**src/rtl/regfile_write_arbiter.sv**
```systemverilog
// Write-port controller for the 32x32 integer register file: wb/aux arbitration with aux starvation bound.
// Optional post-reset clear sweep of x1..x31 is built when RF_ARB_CLEAR_EN is defined.
module regfile_write_arbiter #(
   parameter int unsigned MAX_WAIT = 4
) (
   input  logic        i_clk,
   input  logic        i_rst_n,
   input  logic        i_wb_valid,
   input  logic [4:0]  i_wb_addr,
   input  logic [31:0] i_wb_data,
   output logic        o_wb_ready,
   input  logic        i_aux_valid,
   input  logic [4:0]  i_aux_addr,
   input  logic [31:0] i_aux_data,
   output logic        o_aux_ready,
   output logic [31:0] o_rf_we,
   output logic [4:0]  o_rf_waddr,
   output logic [31:0] o_rf_wdata,
   output logic        o_busy
);

   typedef enum logic {ST_CLEAR = 1'b0, ST_ARB = 1'b1} state_e;

   localparam logic [3:0] MAX_W = MAX_WAIT[3:0];

`ifdef RF_ARB_CLEAR_EN
   localparam state_e RST_STATE = ST_CLEAR;
   logic [4:0] cnt_q, cnt_d;
`else
   localparam state_e RST_STATE = ST_ARB;
`endif

   state_e      state_q, state_d;
   logic [3:0]  aux_wait_q, aux_wait_d;
   logic [31:0] we_q, we_d;
   logic [4:0]  waddr_q, waddr_d;
   logic [31:0] wdata_q, wdata_d;

   logic arb_s, force_s, wb_rdy_s, aux_rdy_s, wb_hs_s, aux_hs_s;

   function automatic logic [31:0] onehot_we(input logic [4:0] addr);
      logic [31:0] we;
      we = 32'd1 << addr;
      if (addr == 5'd0) begin
         we = 32'd0;
      end else begin
         we = we;
      end
      return we;
   endfunction

   // Readies are held low while reset is asserted, even in a build with no sweep state.
   assign arb_s     = (state_q == ST_ARB) && i_rst_n;
   assign force_s   = (aux_wait_q == MAX_W) && i_aux_valid;
   assign wb_rdy_s  = arb_s && !force_s;
   assign aux_rdy_s = arb_s && (force_s || !i_wb_valid);
   assign wb_hs_s   = i_wb_valid && wb_rdy_s;
   assign aux_hs_s  = i_aux_valid && aux_rdy_s;

   assign o_wb_ready  = wb_rdy_s;
   assign o_aux_ready = aux_rdy_s;
   assign o_rf_we     = we_q;
   assign o_rf_waddr  = waddr_q;
   assign o_rf_wdata  = wdata_q;
`ifdef RF_ARB_CLEAR_EN
   assign o_busy = (state_q == ST_CLEAR);
`else
   assign o_busy = 1'b0;
`endif

   // Next-state: sweep sequencing, grant selection, write-port load and aux wait counter.
   always_comb begin
      state_d    = state_q;
      aux_wait_d = aux_wait_q;
      we_d       = 32'd0;
      waddr_d    = waddr_q;
      wdata_d    = wdata_q;
`ifdef RF_ARB_CLEAR_EN
      cnt_d      = cnt_q;
`endif
      case (state_q)
`ifdef RF_ARB_CLEAR_EN
         ST_CLEAR: begin
            we_d       = onehot_we(cnt_q);
            waddr_d    = cnt_q;
            wdata_d    = 32'd0;
            aux_wait_d = 4'd0;
            if (cnt_q == 5'd31) begin
               state_d = ST_ARB;
            end else begin
               cnt_d = cnt_q + 5'd1;
            end
         end
`endif
         ST_ARB: begin
            if (wb_hs_s) begin
               we_d    = onehot_we(i_wb_addr);
               waddr_d = i_wb_addr;
               wdata_d = i_wb_data;
            end else if (aux_hs_s) begin
               we_d    = onehot_we(i_aux_addr);
               waddr_d = i_aux_addr;
               wdata_d = i_aux_data;
            end else begin
               we_d = 32'd0;
            end
            // Wait counts only cycles in which aux is actually blocked; saturates at the force level.
            if (!i_aux_valid || aux_hs_s) begin
               aux_wait_d = 4'd0;
            end else if (aux_wait_q < MAX_W) begin
               aux_wait_d = aux_wait_q + 4'd1;
            end else begin
               aux_wait_d = aux_wait_q;
            end
         end
         default: begin
            state_d = RST_STATE;
         end
      endcase
   end

   // State and output registers.
   always_ff @(posedge i_clk or negedge i_rst_n) begin
      if (!i_rst_n) begin
         state_q    <= RST_STATE;
         aux_wait_q <= 4'd0;
         we_q       <= 32'd0;
         waddr_q    <= 5'd0;
         wdata_q    <= 32'd0;
`ifdef RF_ARB_CLEAR_EN
         cnt_q      <= 5'd1;
`endif
      end else begin
         state_q    <= state_d;
         aux_wait_q <= aux_wait_d;
         we_q       <= we_d;
         waddr_q    <= waddr_d;
         wdata_q    <= wdata_d;
`ifdef RF_ARB_CLEAR_EN
         cnt_q      <= cnt_d;
`endif
      end
   end

endmodule

```
**config.mk**
```make
export PLATFORM = asap7
export DESIGN_NAME = regfile_write_arbiter
export DESIGN_NICKNAME = d
export VERILOG_FILES = /design/src/rtl/regfile_write_arbiter.sv
export SDC_FILE = /design/constraint.sdc
export NUM_CORES = 1
export LEC_CHECK = 0
export ABC_CLOCK_PERIOD_IN_PS = 280
export BUFFER_PORTS_ARGS = -buffer_cell BUFx2_ASAP7_75t_R
export CAP_MARGIN = 20
export CORE_UTILIZATION = 45
export CORNER = TC
export CTS_BUF_LIST = BUFx8_ASAP7_75t_R
export DETAILED_ROUTE_END_ITERATION = 12
export PLACE_DENSITY = 0.73
export SLEW_MARGIN = 20
export SYNTH_ARGS = -nofsm -noshare
export SYNTH_HDL_FRONTEND = slang
export SYNTH_SLANG_ARGS = --single-unit
```
**constraint.sdc**
```tcl
# times in ps, capacitances in fF
create_clock -name i_clk -period 280 [get_ports i_clk]
set_clock_uncertainty 10 [all_clocks]
set_input_delay 28 -clock i_clk [delete_from_list [all_inputs] [get_ports i_clk]]
set_output_delay 28 -clock i_clk [all_outputs]
set_load 2 [all_outputs]
```
==> impl_metrics.csv, run 1 <==
group,metric,value,unit
status,run_status,"completed",
final_layout,layout.cell_area.non_filler,71.8,um2
power_and_ir_drop,power,0.000666,W
place,post-dp-hpwl,1030,um
clocking,clk_root_buffer_cell,"BUFx8",
timing,period_share,0.966,
timing,clock.fmax,3700,MHz
timing,layout_min_cycle_time,270,ps
clocking,ctsLongestPathBuffers,2,
final_layout,layout.area.seq,27.3,um2
detailed_routing,routed_wire_length_per_instance,1.92,um
detailed_routing,num_vias,4599,
timing,finalSetupViolations,0,
power_and_ir_drop,power_density,9270,nW/um2
final_layout,post_layout_nonfiller_instances,687,
final_layout,area_delta_synth_final,32.1,%
yosys,ys_seq_area_frac,0.502,
place,portBuffers,147,
detailed_routing,wl,1320,um
floorplanning,dieWidth,13.0,um
critical_path,cell_depth_of_the_worst_flop_to_flop_path,5,
floorplanning,std_cell_rows,40,
critical_path,timing.critical_path.fanout_max,24,
worst_hold_path,min_path_type,"in2async",
critical_path,worst_path_largest_cell_delay,78,ps
power_and_ir_drop,cellLeakagePower,49.4,nW
final_layout,post_route_cells_drive_above_1_share,0.394,
yosys,synth.most_common_cell,"INVx1",
clocking,cts.clk_slew.worst_paths,14,ps
critical_path,cp.depth,5,
detailed_routing,wl_m2,431,um
floorplanning,ioPinCount,150,
yosys,ys_top_cells_by_count,"83 x INVx1, 72 x DFFASRHQNx1, 70 x OR3x1, 34 x OA211x2, 22 x AO32x1",
yosys,mappedNetlistArea,54.4,um2
critical_path,criticalPathCategory,"reg2reg",
detailed_routing,initial_drc_count,97,
power_and_ir_drop,worst_ir_drop_vdd,4.17,mV
final_layout,fill_cells,664,
critical_path,endpoint_kind,"flip-flop",
critical_path,timing.critical_path.to,"o_rf_wdata[2]",
critical_path,critical_path_buf_inv_count,1,
detailed_routing,m4_wirelength,158,um
floorplanning,initial_core_util,0.459,
detailed_routing,drt.antenna.violating_nets,0,
place,placed_cells_incl_taps,670,
yosys,syn-mean-instance-area,0.142,um2
yosys,synthDistinctLibCells,31,
timing,timing.setup.tns,0,ps
critical_path,timing.critical_path.from_type,"flip-flop",
final_layout,area_taken_by_multi_input_logic_gates,20.7,um2
clocking,clock_buffers_created_by_tritoncts,9,
critical_path,worst-endpoint-arrival,306,ps
clocking,clkSinkCount,72,
clocking,h-tree-depth,3,
detailed_routing,first_pass_iters,4,
yosys,synth_flop_cell,"DFFASRHQNx1",
clocking,clock_latency,52,ps
clocking,cts_tree,"done",
timing,final-hold-violation-count,0,
critical_path,crit_path_top_delay_cell,"DFFASRHQNx1",
grt,grt_pass1_vias,4444,
grt,globalRoute.totalOverflow,0,
grt,maximum_number_of_pins_on_one_net_before_global_route_repair,55,
yosys,synth_top_cell_area_share,0.502,
detailed_routing,drt-vias-per-instance,6.69,
yosys,synth_largest_area_cell,"DFFASRHQNx1",
critical_path,rrSetupSlack,10,ps
critical_path,timing.critical_path.from,"aux_wait_q[3]",
yosys,yosys-top-cells-area,"DFFASRHQNx1 50%, OR3x1 11%, OA211x2 7.3%",
timing,max-slew-margin-rel,0.664,
flow_run,max_cap_viol_count,0,
yosys,synth.yosys.warnings,1,
critical_path,required,316,ps
floorplanning,die-height,13.0,um
place,placed_cell_area,69.4,um2
critical_path,rr_startpoint,"aux_wait_q[3]",
yosys,postSynthCellCount,382,
place,globalplace.congestion,0.607,
final_layout,antennaDiodeCount,0,
final_layout,design.final.nets,683,
timing,timing_worst_slew_pin_value,107,ps
yosys,async_reset_ff_frac,1.00,
detailed_routing,detail_route.drc_violations,0,
yosys,synth_seq_cells,72,
timing,slew_violations,0,
critical_path,endpoint_of_the_worst_register_to_register_path,"o_rf_wdata[2]",
detailed_routing,m3WireLength,639,um
critical_path,critical-path-top-delay-family,"flip-flops",
grt,grt_first_pass_wirelength,2060,um
floorplanning,floorplan_die_area,169,um2
critical_path,crit_path_cell_trace,"AND2x4 -> AO31x2 -> BUFx6f -> OR3x1 -> OA211x2",
grt,grt.total_usage,0.0965,
floorplanning,core_region_area,118,um2
timing,rsz0062_at_grt,"no",
-- sequential cells by signal, indices dropped and copies added, names as in the netlist --
signal / count
aux_wait_q: 4
o_rf_wdata: 32
o_rf_waddr: 5
o_rf_we: 31
-- through the flow --
step / utilization / setup WS [ps] / hold slack (ps)
after floorplan: - / 18.1 / -3.16
after global placement: 0.587 / 18.3 / 41.6
after detailed placement: 0.587 / 13.5 / 41.2
after CTS: 0.606 / 6.40 / 0.601
after global routing: 0.606 / 2.40 / 0.898
final: 0.606 / 9.60 / 1.73
-- layer usage --
layer | part of all wire | track usage | up-vias
M7 | 0 | 0 | -
M6 | 0 | 0 | 0
M5 | 0.070 | 0.0502 | 0
M4 | 0.12 | 0.0354 | 111
M3 | 0.48 | 0.188 | 400
M2 | 0.33 | 0.204 | 2391
M1 | - | - | 1697
-- logic make-up (layout without fill, tap and decap cells) --
group                     count (synthesis)  after routing  share of synthesized area
and+or+nand+nor                         120            120                      0.198
buffers and inverters                   107            260                      0.115
AOI/OAI and AO/OA                        80             80                      0.181
DFF                                      72             72                      0.502
other                                     2             74                    0.00161
xor gates and xnor gates                  1              1                    0.00295
-- final cells by class --
class	count	share of cell area
flip-flops and latches	72	0.380
multi-input cells	201	0.289
repair buffers	164	0.174
inverters	83	0.0506
tie cells	74	0.0451
well taps	80	0.0325
clock buffers	11	0.0268
clock inverters	2	0.00142
-- worst min path at each step --
| stage | from | depth (start not counted) | slack (ps) | end |
|---|---|---|---|---|
| floorplan | i_rst_n | 0 | -3 | aux_wait_q[0] |
| global placement | i_rst_n | 2 | 42 | o_rf_wdata[2] |
| detailed placement | i_rst_n | 2 | 41 | o_rf_wdata[2] |
| CTS | i_wb_addr[0] | 2 | 0.6 | o_rf_we[21] |
| global route | i_wb_addr[0] | 2 | 0.9 | o_rf_we[21] |
| finish | i_rst_n | 3 | 2 | o_rf_we[5] |
-- repair_timing --
| action | 4_1_cts | 5_1_grt |
|---|---|---|
| hold buffers | 3 | 0 |
| setup endpoints to repair | 0 | 1 |
| endpoints found under the hold margin | 22 | 0 |
| setup buffers | 0 | 1 |
| gates resized for setup | 0 | 0 |
-- worst min-delay path, delay by kind of cell --
| family | cells | cell delay, ps |
|---|---|---|
| buffers and inverters | 3 | 65 |
-- power by group --
part / internal, W / leakage (nW) / total (W) / switching, W
registers: 0.000250 / 11.9 / 0.000258 / 0.00000816
logic: 0.0000804 / 34.8 / 0.000175 / 0.0000944
clock network: 0.000134 / 2.70 / 0.000232 / 0.0000983
-- placed cells by master, fill, tap and decap left out --
cell type / Yosys / final
AND2x2: 13 / 13
AND2x4: 1 / 1
AND3x1: 21 / 21
AND4x1: 7 / 7
AND5x1: 2 / 2
AO21x1: 7 / 7
AO221x1: 1 / 1
AO22x1: 1 / 1
AO31x2: 3 / 3
AO32x1: 22 / 22
AO32x2: 3 / 3
AO33x2: 1 / 1
AOI22x1: 1 / 1
BUFx2: 14 / 150
BUFx3: 2 / 8
BUFx6f: 6 / 6
BUFx8: 0 / 11
DFFASRHQNx1: 72 / 72
INVx1: 83 / 84
INVx2: 0 / 1
NAND2x1: 2 / 2
NAND2x2: 1 / 1
NOR2x1: 3 / 3
OA211x2: 34 / 34
OA21x2: 3 / 3
OA22x2: 1 / 1
OA31x2: 2 / 2
OAI21x1: 1 / 1
OR3x1: 70 / 70
TIEHIx1: 1 / 72
TIELOx1: 1 / 2
XOR2x2: 1 / 1
Power figures use the tool's default switching activity.
==> run 2: changes to the inputs <==
ABC_CLOCK_PERIOD_IN_PS = 240   (was 280)
PLACE_DENSITY = 0.77   (was 0.73)
clock period = 240 ps   (was 280 ps; I/O delays follow)
==> run 2 against run 1 <==
The flow now finishes with violations (negative setup slack); routed wire length rose by 3.1%; total power rose by 20%; utilization rose by 2.7 points; cell count rose by 2.6%; sequential share of layout area fell by 1.6 points; largest cell class unchanged.
==> impl_metrics.csv, run 2 (synthesis results as in run 1) <==
group,metric,value,unit
detailed_routing,routed_wire_length_per_instance,1.93,um
final_layout,antennaDiodeCount,0,
final_layout,post_layout_nonfiller_instances,705,
final_layout,utilization,0.634,
grt,grt_pass1_vias,4479,
floorplanning,std_cell_rows,40,
timing,max-slew-margin-rel,0.735,
detailed_routing,wl_m2,439,um
critical_path,timing.critical_path.fanout_max,7,
timing,timing_worst_slew_pin_value,84.9,ps
timing,rsz0062_at_grt,"yes",
power_and_ir_drop,power.sequential.fraction,0.376,
place,portBuffers,147,
final_layout,flip_flop_count_of_the_largest_register_all_copies_and_words_added,32,
timing,worst_slack,-20.9,ps
grt,globalRoute.totalOverflow,0,
timing,period_share,1.09,
final_layout,mostFrequentLayoutCell,"BUFx2",
timing,finalSetupViolations,69,
clocking,cts_tree,"done",
final_layout,fill_cells,654,
power_and_ir_drop,worst_ir_drop_vdd,6.77,mV
critical_path,timing.critical_path.from_type,"flip-flop",
floorplanning,core_region_area,118,um2
power_and_ir_drop,internal-power,0.000544,W
clocking,clk_root_buffer_cell,"BUFx8",
floorplanning,initial_core_util,0.459,
clocking,clock_latency,53,ps
status,run_status,"finished, violations left",
place,globalplace.congestion,0.616,
timing,final-hold-violation-count,0,
detailed_routing,initial_drc_count,108,
timing,timing.setup.tns,-829,ps
final_layout,area_delta_synth_final,38.0,%
floorplanning,die-height,13.0,um
detailed_routing,drt-vias-per-instance,6.77,
flow_run,max_cap_viol_count,0,
clocking,clkSinkCount,72,
detailed_routing,drt.antenna.violating_nets,0,
detailed_routing,wl,1360,um
floorplanning,dieWidth,13.0,um
status,failed_checks,"negative setup slack",
final_layout,layout.area.seq,27.3,um2
final_layout,commonest_cells_after_routing_fill_and_taps_aside,"149 x BUFx2, 82 x INVx1, 72 x DFFASRHQNx1, 72 x TIEHIx1, 70 x OR3x1",
critical_path,endpoint_kind,"flip-flop",
critical_path,worst-endpoint-arrival,286,ps
grt,grt.total_usage,0.0991,
clocking,cts.clk_slew.worst_paths,16,ps
power_and_ir_drop,power.net_switching,0.000256,W
floorplanning,ioPinCount,150,
critical_path,cell_depth_of_the_worst_flop_to_flop_path,5,
detailed_routing,first_pass_iters,4,
detailed_routing,detail_route.drc_violations,0,
power_and_ir_drop,share_comb_of_total_power,0.272,
detailed_routing,m3WireLength,662,um
final_layout,area_taken_by_multi_input_logic_gates,22.0,um2
floorplanning,floorplan_die_area,169,um2
place,placed_cells_incl_taps,680,
critical_path,criticalPathCategory,"reg2reg",
timing,layout_min_cycle_time,261,ps
power_and_ir_drop,power_density,10700,nW/um2
power_and_ir_drop,cellLeakagePower,54.2,nW
power_and_ir_drop,clkPwrFrac,0.352,
detailed_routing,m4_wirelength,163,um
clocking,ctsLongestPathBuffers,2,
critical_path,rr_startpoint,"aux_wait_q[3]",
critical_path,required,265,ps
critical_path,rrSetupSlack,-21,ps
grt,maximum_number_of_pins_on_one_net_before_global_route_repair,42,
detailed_routing,num_vias,4775,
worst_hold_path,min_path_type,"in2async",
clocking,clock_buffers_created_by_tritoncts,9,
place,post-dp-hpwl,1050,um
grt,grt_first_pass_wirelength,2150,um
timing,slew_violations,0,
clocking,h-tree-depth,3,
timing,clock.fmax,3830,MHz
critical_path,endpoint_of_the_worst_register_to_register_path,"o_rf_we[25]",
final_layout,post_route_cells_drive_above_1_share,0.434,
power_and_ir_drop,switching_share,0.320,
final_layout,design.final.nets,698,
## run 2: timing repair
action | CTS | global route
setup buffers | 3 | 2
endpoints found under the hold margin | 24 | 0
pin swaps | 18 | 14
gates resized for setup | 15 | 12
hold buffers | 4 | 0
endpoints found under the setup margin | 63 | 72
cloned | 1 | 0
## run 2: per-stage QoR
stage	hold slack, ps	total power (W)	cell area [um2]	setup WS, ps
finish	0.936	0.000800	75.0	-20.9
global route	1.29	0.000824	75.0	-27.5
global placement	42.0	0.000512	70.7	-11.7
detailed placement	41.8	0.000515	70.7	-16.1
floorplan	-7.16	0.000438	57.8	-15.6
CTS	0.207	0.000798	74.2	-20.6
## run 2: power by group through the flow
| stage | registers [W] | clock network (W) | logic (W) |
|---|---|---|---|
| 2_1_floorplan | 0.000306 | 0 | 0.000132 |
| 4_1_cts | 0.000301 | 0.000283 | 0.000214 |
| 5_1_grt | 0.000302 | 0.000295 | 0.000227 |
| 6_report | 0.000301 | 0.000282 | 0.000217 |
| 3_3_place_gp | 0.000306 | 0 | 0.000206 |
| 3_5_place_dp | 0.000307 | 0 | 0.000208 |
## run 2: worst max-delay path: stages, from the launching register on
cell and delay, ps:
DFFASRHQNx1 76, AND2x4 30, AO31x2 37, BUFx6f 25
AND4x1 38, AO32x1 28
## run 2: per-layer routing
layer / track usage / share of wire / up-vias
M7: 0 / 0 / -
M3: 0.194 / 0.49 / 418
M1: - / - / 1730
M2: 0.215 / 0.32 / 2521
M5: 0.0484 / 0.072 / 0
M6: 0 / 0 / 0
M4: 0.0342 / 0.12 / 106
## run 2: final cells by class
cell class              count  share of cell area
flip-flops and latches     72               0.364
multi-input cells         201               0.294
repair buffers            179               0.191
inverters                  83              0.0488
tie cells                  74              0.0431
well taps                  80              0.0311
clock buffers              10              0.0233
clock inverters             6             0.00564
## run 2: worst max path at each step
stage | start | slack, ps | cells past startpoint | end
2_1_floorplan | aux_wait_q[3] | -16 | 5 | o_rf_we[5]
3_3_place_gp | aux_wait_q[3] | -12 | 5 | o_rf_we[25]
4_1_cts | aux_wait_q[3] | -21 | 4 | o_aux_ready
3_5_place_dp | aux_wait_q[3] | -16 | 5 | o_rf_we[21]
5_1_grt | aux_wait_q[3] | -28 | 5 | o_rf_we[21]
6_report | aux_wait_q[3] | -21 | 5 | o_rf_we[25]
==> run 3: changes to the inputs <==
REMOVE_ABC_BUFFERS = 1   (was unset)
TNS_END_PERCENT = 50   (was unset)
==> run 3 against run 2 <==
The run still ends with negative setup slack unresolved; die area did not move; cell count grew 0.71%; routed wire length fell by 2.4%; critical endpoint is now o_rf_wdata[27]; highest routed layer unchanged.
==> impl_metrics.csv, run 3 (synthesis results as in run 1) <==
group,metric,value,unit
status,run_status,"finished, violations left",
status,failed_checks,"negative setup slack",
final_layout,layout.cell_area.non_filler,75.0,um2
critical_path,timing.critical_path.from_type,"flip-flop",
critical_path,cell_depth_of_the_worst_flop_to_flop_path,5,
worst_hold_path,min_path_type,"in2reg",
critical_path,criticalPathCategory,"reg2reg",
critical_path,rr_startpoint,"aux_wait_q[3]",
worst_hold_path,holdCritStartpoint,"i_aux_addr[0]",
timing,worst_slack,-19.1,ps
critical_path,worst-endpoint-arrival,295,ps
timing,finalSetupViolations,68,
grt,grt_pass1_vias,4554,
timing,period_share,1.08,
detailed_routing,initial_drc_count,133,
grt,grt.total_usage,0.0969,
place,globalplace.congestion,0.571,
detailed_routing,drt-vias-per-instance,6.67,
clocking,clock_buffers_created_by_tritoncts,9,
worst_hold_path,min_path_cells,3,
detailed_routing,detail_route.drc_violations,0,
floorplanning,die-height,13.0,um
timing,layout_min_cycle_time,259,ps
timing,timing_worst_slew_pin_value,109,ps
floorplanning,floorplan_die_area,169,um2
place,portBuffers,147,
final_layout,area_delta_synth_final,37.9,%
critical_path,endpoint_of_the_worst_register_to_register_path,"o_rf_wdata[27]",
floorplanning,initial_core_util,0.459,
clocking,h-tree-depth,3,
power_and_ir_drop,power,0.000801,W
final_layout,design.final.nets,703,
detailed_routing,m4_wirelength,151,um
floorplanning,ioPinCount,150,
grt,globalRoute.totalOverflow,0,
detailed_routing,drt.antenna.violating_nets,0,
floorplanning,core_region_area,118,um2
critical_path,required,276,ps
final_layout,post_route_cells_drive_above_1_share,0.429,
place,placed_cells_incl_taps,683,
critical_path,worst_path_largest_cell_delay,78,ps
timing,max-slew-margin-rel,0.658,
power_and_ir_drop,worst_ir_drop_vdd,5.72,mV
critical_path,crit_path_top_delay_cell,"DFFASRHQNx1",
final_layout,commonest_cells_after_routing_fill_and_taps_aside,"150 x BUFx2, 83 x INVx1, 72 x DFFASRHQNx1, 72 x TIEHIx1, 70 x OR3x1",
worst_hold_path,worstHoldEndpoint,"o_rf_we[13]",
timing,clock.fmax,3860,MHz
critical_path,rrSetupSlack,-19,ps
floorplanning,std_cell_rows,40,
flow_run,max_cap_viol_count,0,
power_and_ir_drop,power_density,10700,nW/um2
place,post-dp-hpwl,1030,um
detailed_routing,num_vias,4737,
power_and_ir_drop,cellLeakagePower,54.2,nW
detailed_routing,m3WireLength,658,um
clocking,clk_root_buffer_cell,"BUFx8",
detailed_routing,maxUsedRoutingLayer,"M5",
clocking,clock_latency,53,ps
detailed_routing,routed_wire_length_per_instance,1.87,um
critical_path,crit_path_cell_trace,"AND2x4 -> AO31x2 -> BUFx6f -> OR3x1 -> OA211x2",
final_layout,antennaDiodeCount,0,
detailed_routing,wl_m2,410,um
final_layout,mostFrequentLayoutCell,"BUFx2",
floorplanning,dieWidth,13.0,um
grt,grt_first_pass_wirelength,2070,um
grt,maximum_number_of_pins_on_one_net_before_global_route_repair,45,
clocking,clkSinkCount,72,
detailed_routing,first_pass_iters,4,
timing,rsz0062_at_grt,"yes",
detailed_routing,wl,1330,um
clocking,cts.clk_slew.worst_paths,16,ps
critical_path,timing.critical_path.from,"aux_wait_q[3]",
timing,slew_violations,0,
final_layout,flip_flop_count_of_the_largest_register_all_copies_and_words_added,32,
critical_path,endpoint_kind,"flip-flop",
clocking,cts_tree,"done",
clocking,ctsLongestPathBuffers,2,
final_layout,post_layout_nonfiller_instances,710,
timing,final-hold-violation-count,0,
place,placed_cell_area,70.7,um2
critical_path,timing.critical_path.fanout_max,19,
[run 3: changes by cell type in the layout (fill, tap and decap cells not counted), sizes merged]
| cell | previous run | this run |
|---|---|---|
| BUF | 189 | 195 |
| INV | 89 | 88 |
[run 3: repair_timing]
| action | 4_1_cts | 5_1_grt |
|---|---|---|
| resized for setup | 13 | 9 |
| setup buffers | 3 | 3 |
| pin swaps | 36 | 11 |
| hold buffers | 5 | 0 |
| endpoints found under the hold margin | 27 | 0 |
| endpoints found under the setup margin | 66 | 71 |
[run 3: power by group]
part / internal [W] / switching (W) / total [W]
clock: 0.000160 / 0.000124 / 0.000284
sequential: 0.000292 / 0.00000924 / 0.000301
combinational: 0.000102 / 0.000114 / 0.000216
[run 3: final cells by class]
class / count / area, um2
clock buffers: 11 / 1.92
clock inverters: 5 / 0.277
fillers: 619 / 43.4
inverters: 83 / 3.66
multi-input cells: 201 / 21.5
flip-flops and latches: 72 / 27.3
well taps: 80 / 2.33
tie cells: 74 / 3.24
repair buffers: 184 / 14.7
[run 3: worst max-delay path by stage]
stage,slack (ps),end,cells past startpoint
CTS,-18,o_aux_ready,4
floorplan,-48,o_rf_we[6],4
finish,-19,o_rf_wdata[27],5
global placement,-13,o_rf_wdata[15],5
detailed placement,-16,o_rf_we[14],5
global route,-24,o_rf_wdata[27],5
[run 3: layer usage]
layer / GRT usage / up-vias
M3: 0.195 / 407
M6: 0 / 0
M7: 0 / -
M5: 0.0576 / 0
M4: 0.0380 / 109
M1: - / 1740
M2: 0.188 / 2481
[run 3: worst max-delay path, delay by kind of cell, from the launching register on]
family / cells / cell delay (ps)
flip-flops: 1 / 78
AO/OA/AOI/OAI: 2 / 66
AND/OR/NAND/NOR: 2 / 65
buffers and inverters: 1 / 29
[run 3: per-stage QoR]
stage | setup TNS, ps | util | hold slack [ps] | setup WS [ps]
global placement | -495 | 0.597 | 36.4 | -13.1
finish | -925 | 0.633 | 6.14 | -19.1
global route | -1263 | 0.633 | 3.33 | -24.0
detailed placement | -610 | 0.597 | 37.6 | -16.1
floorplan | -2764 | - | -7.16 | -48.4
CTS | -676 | 0.627 | 2.70 | -18.3
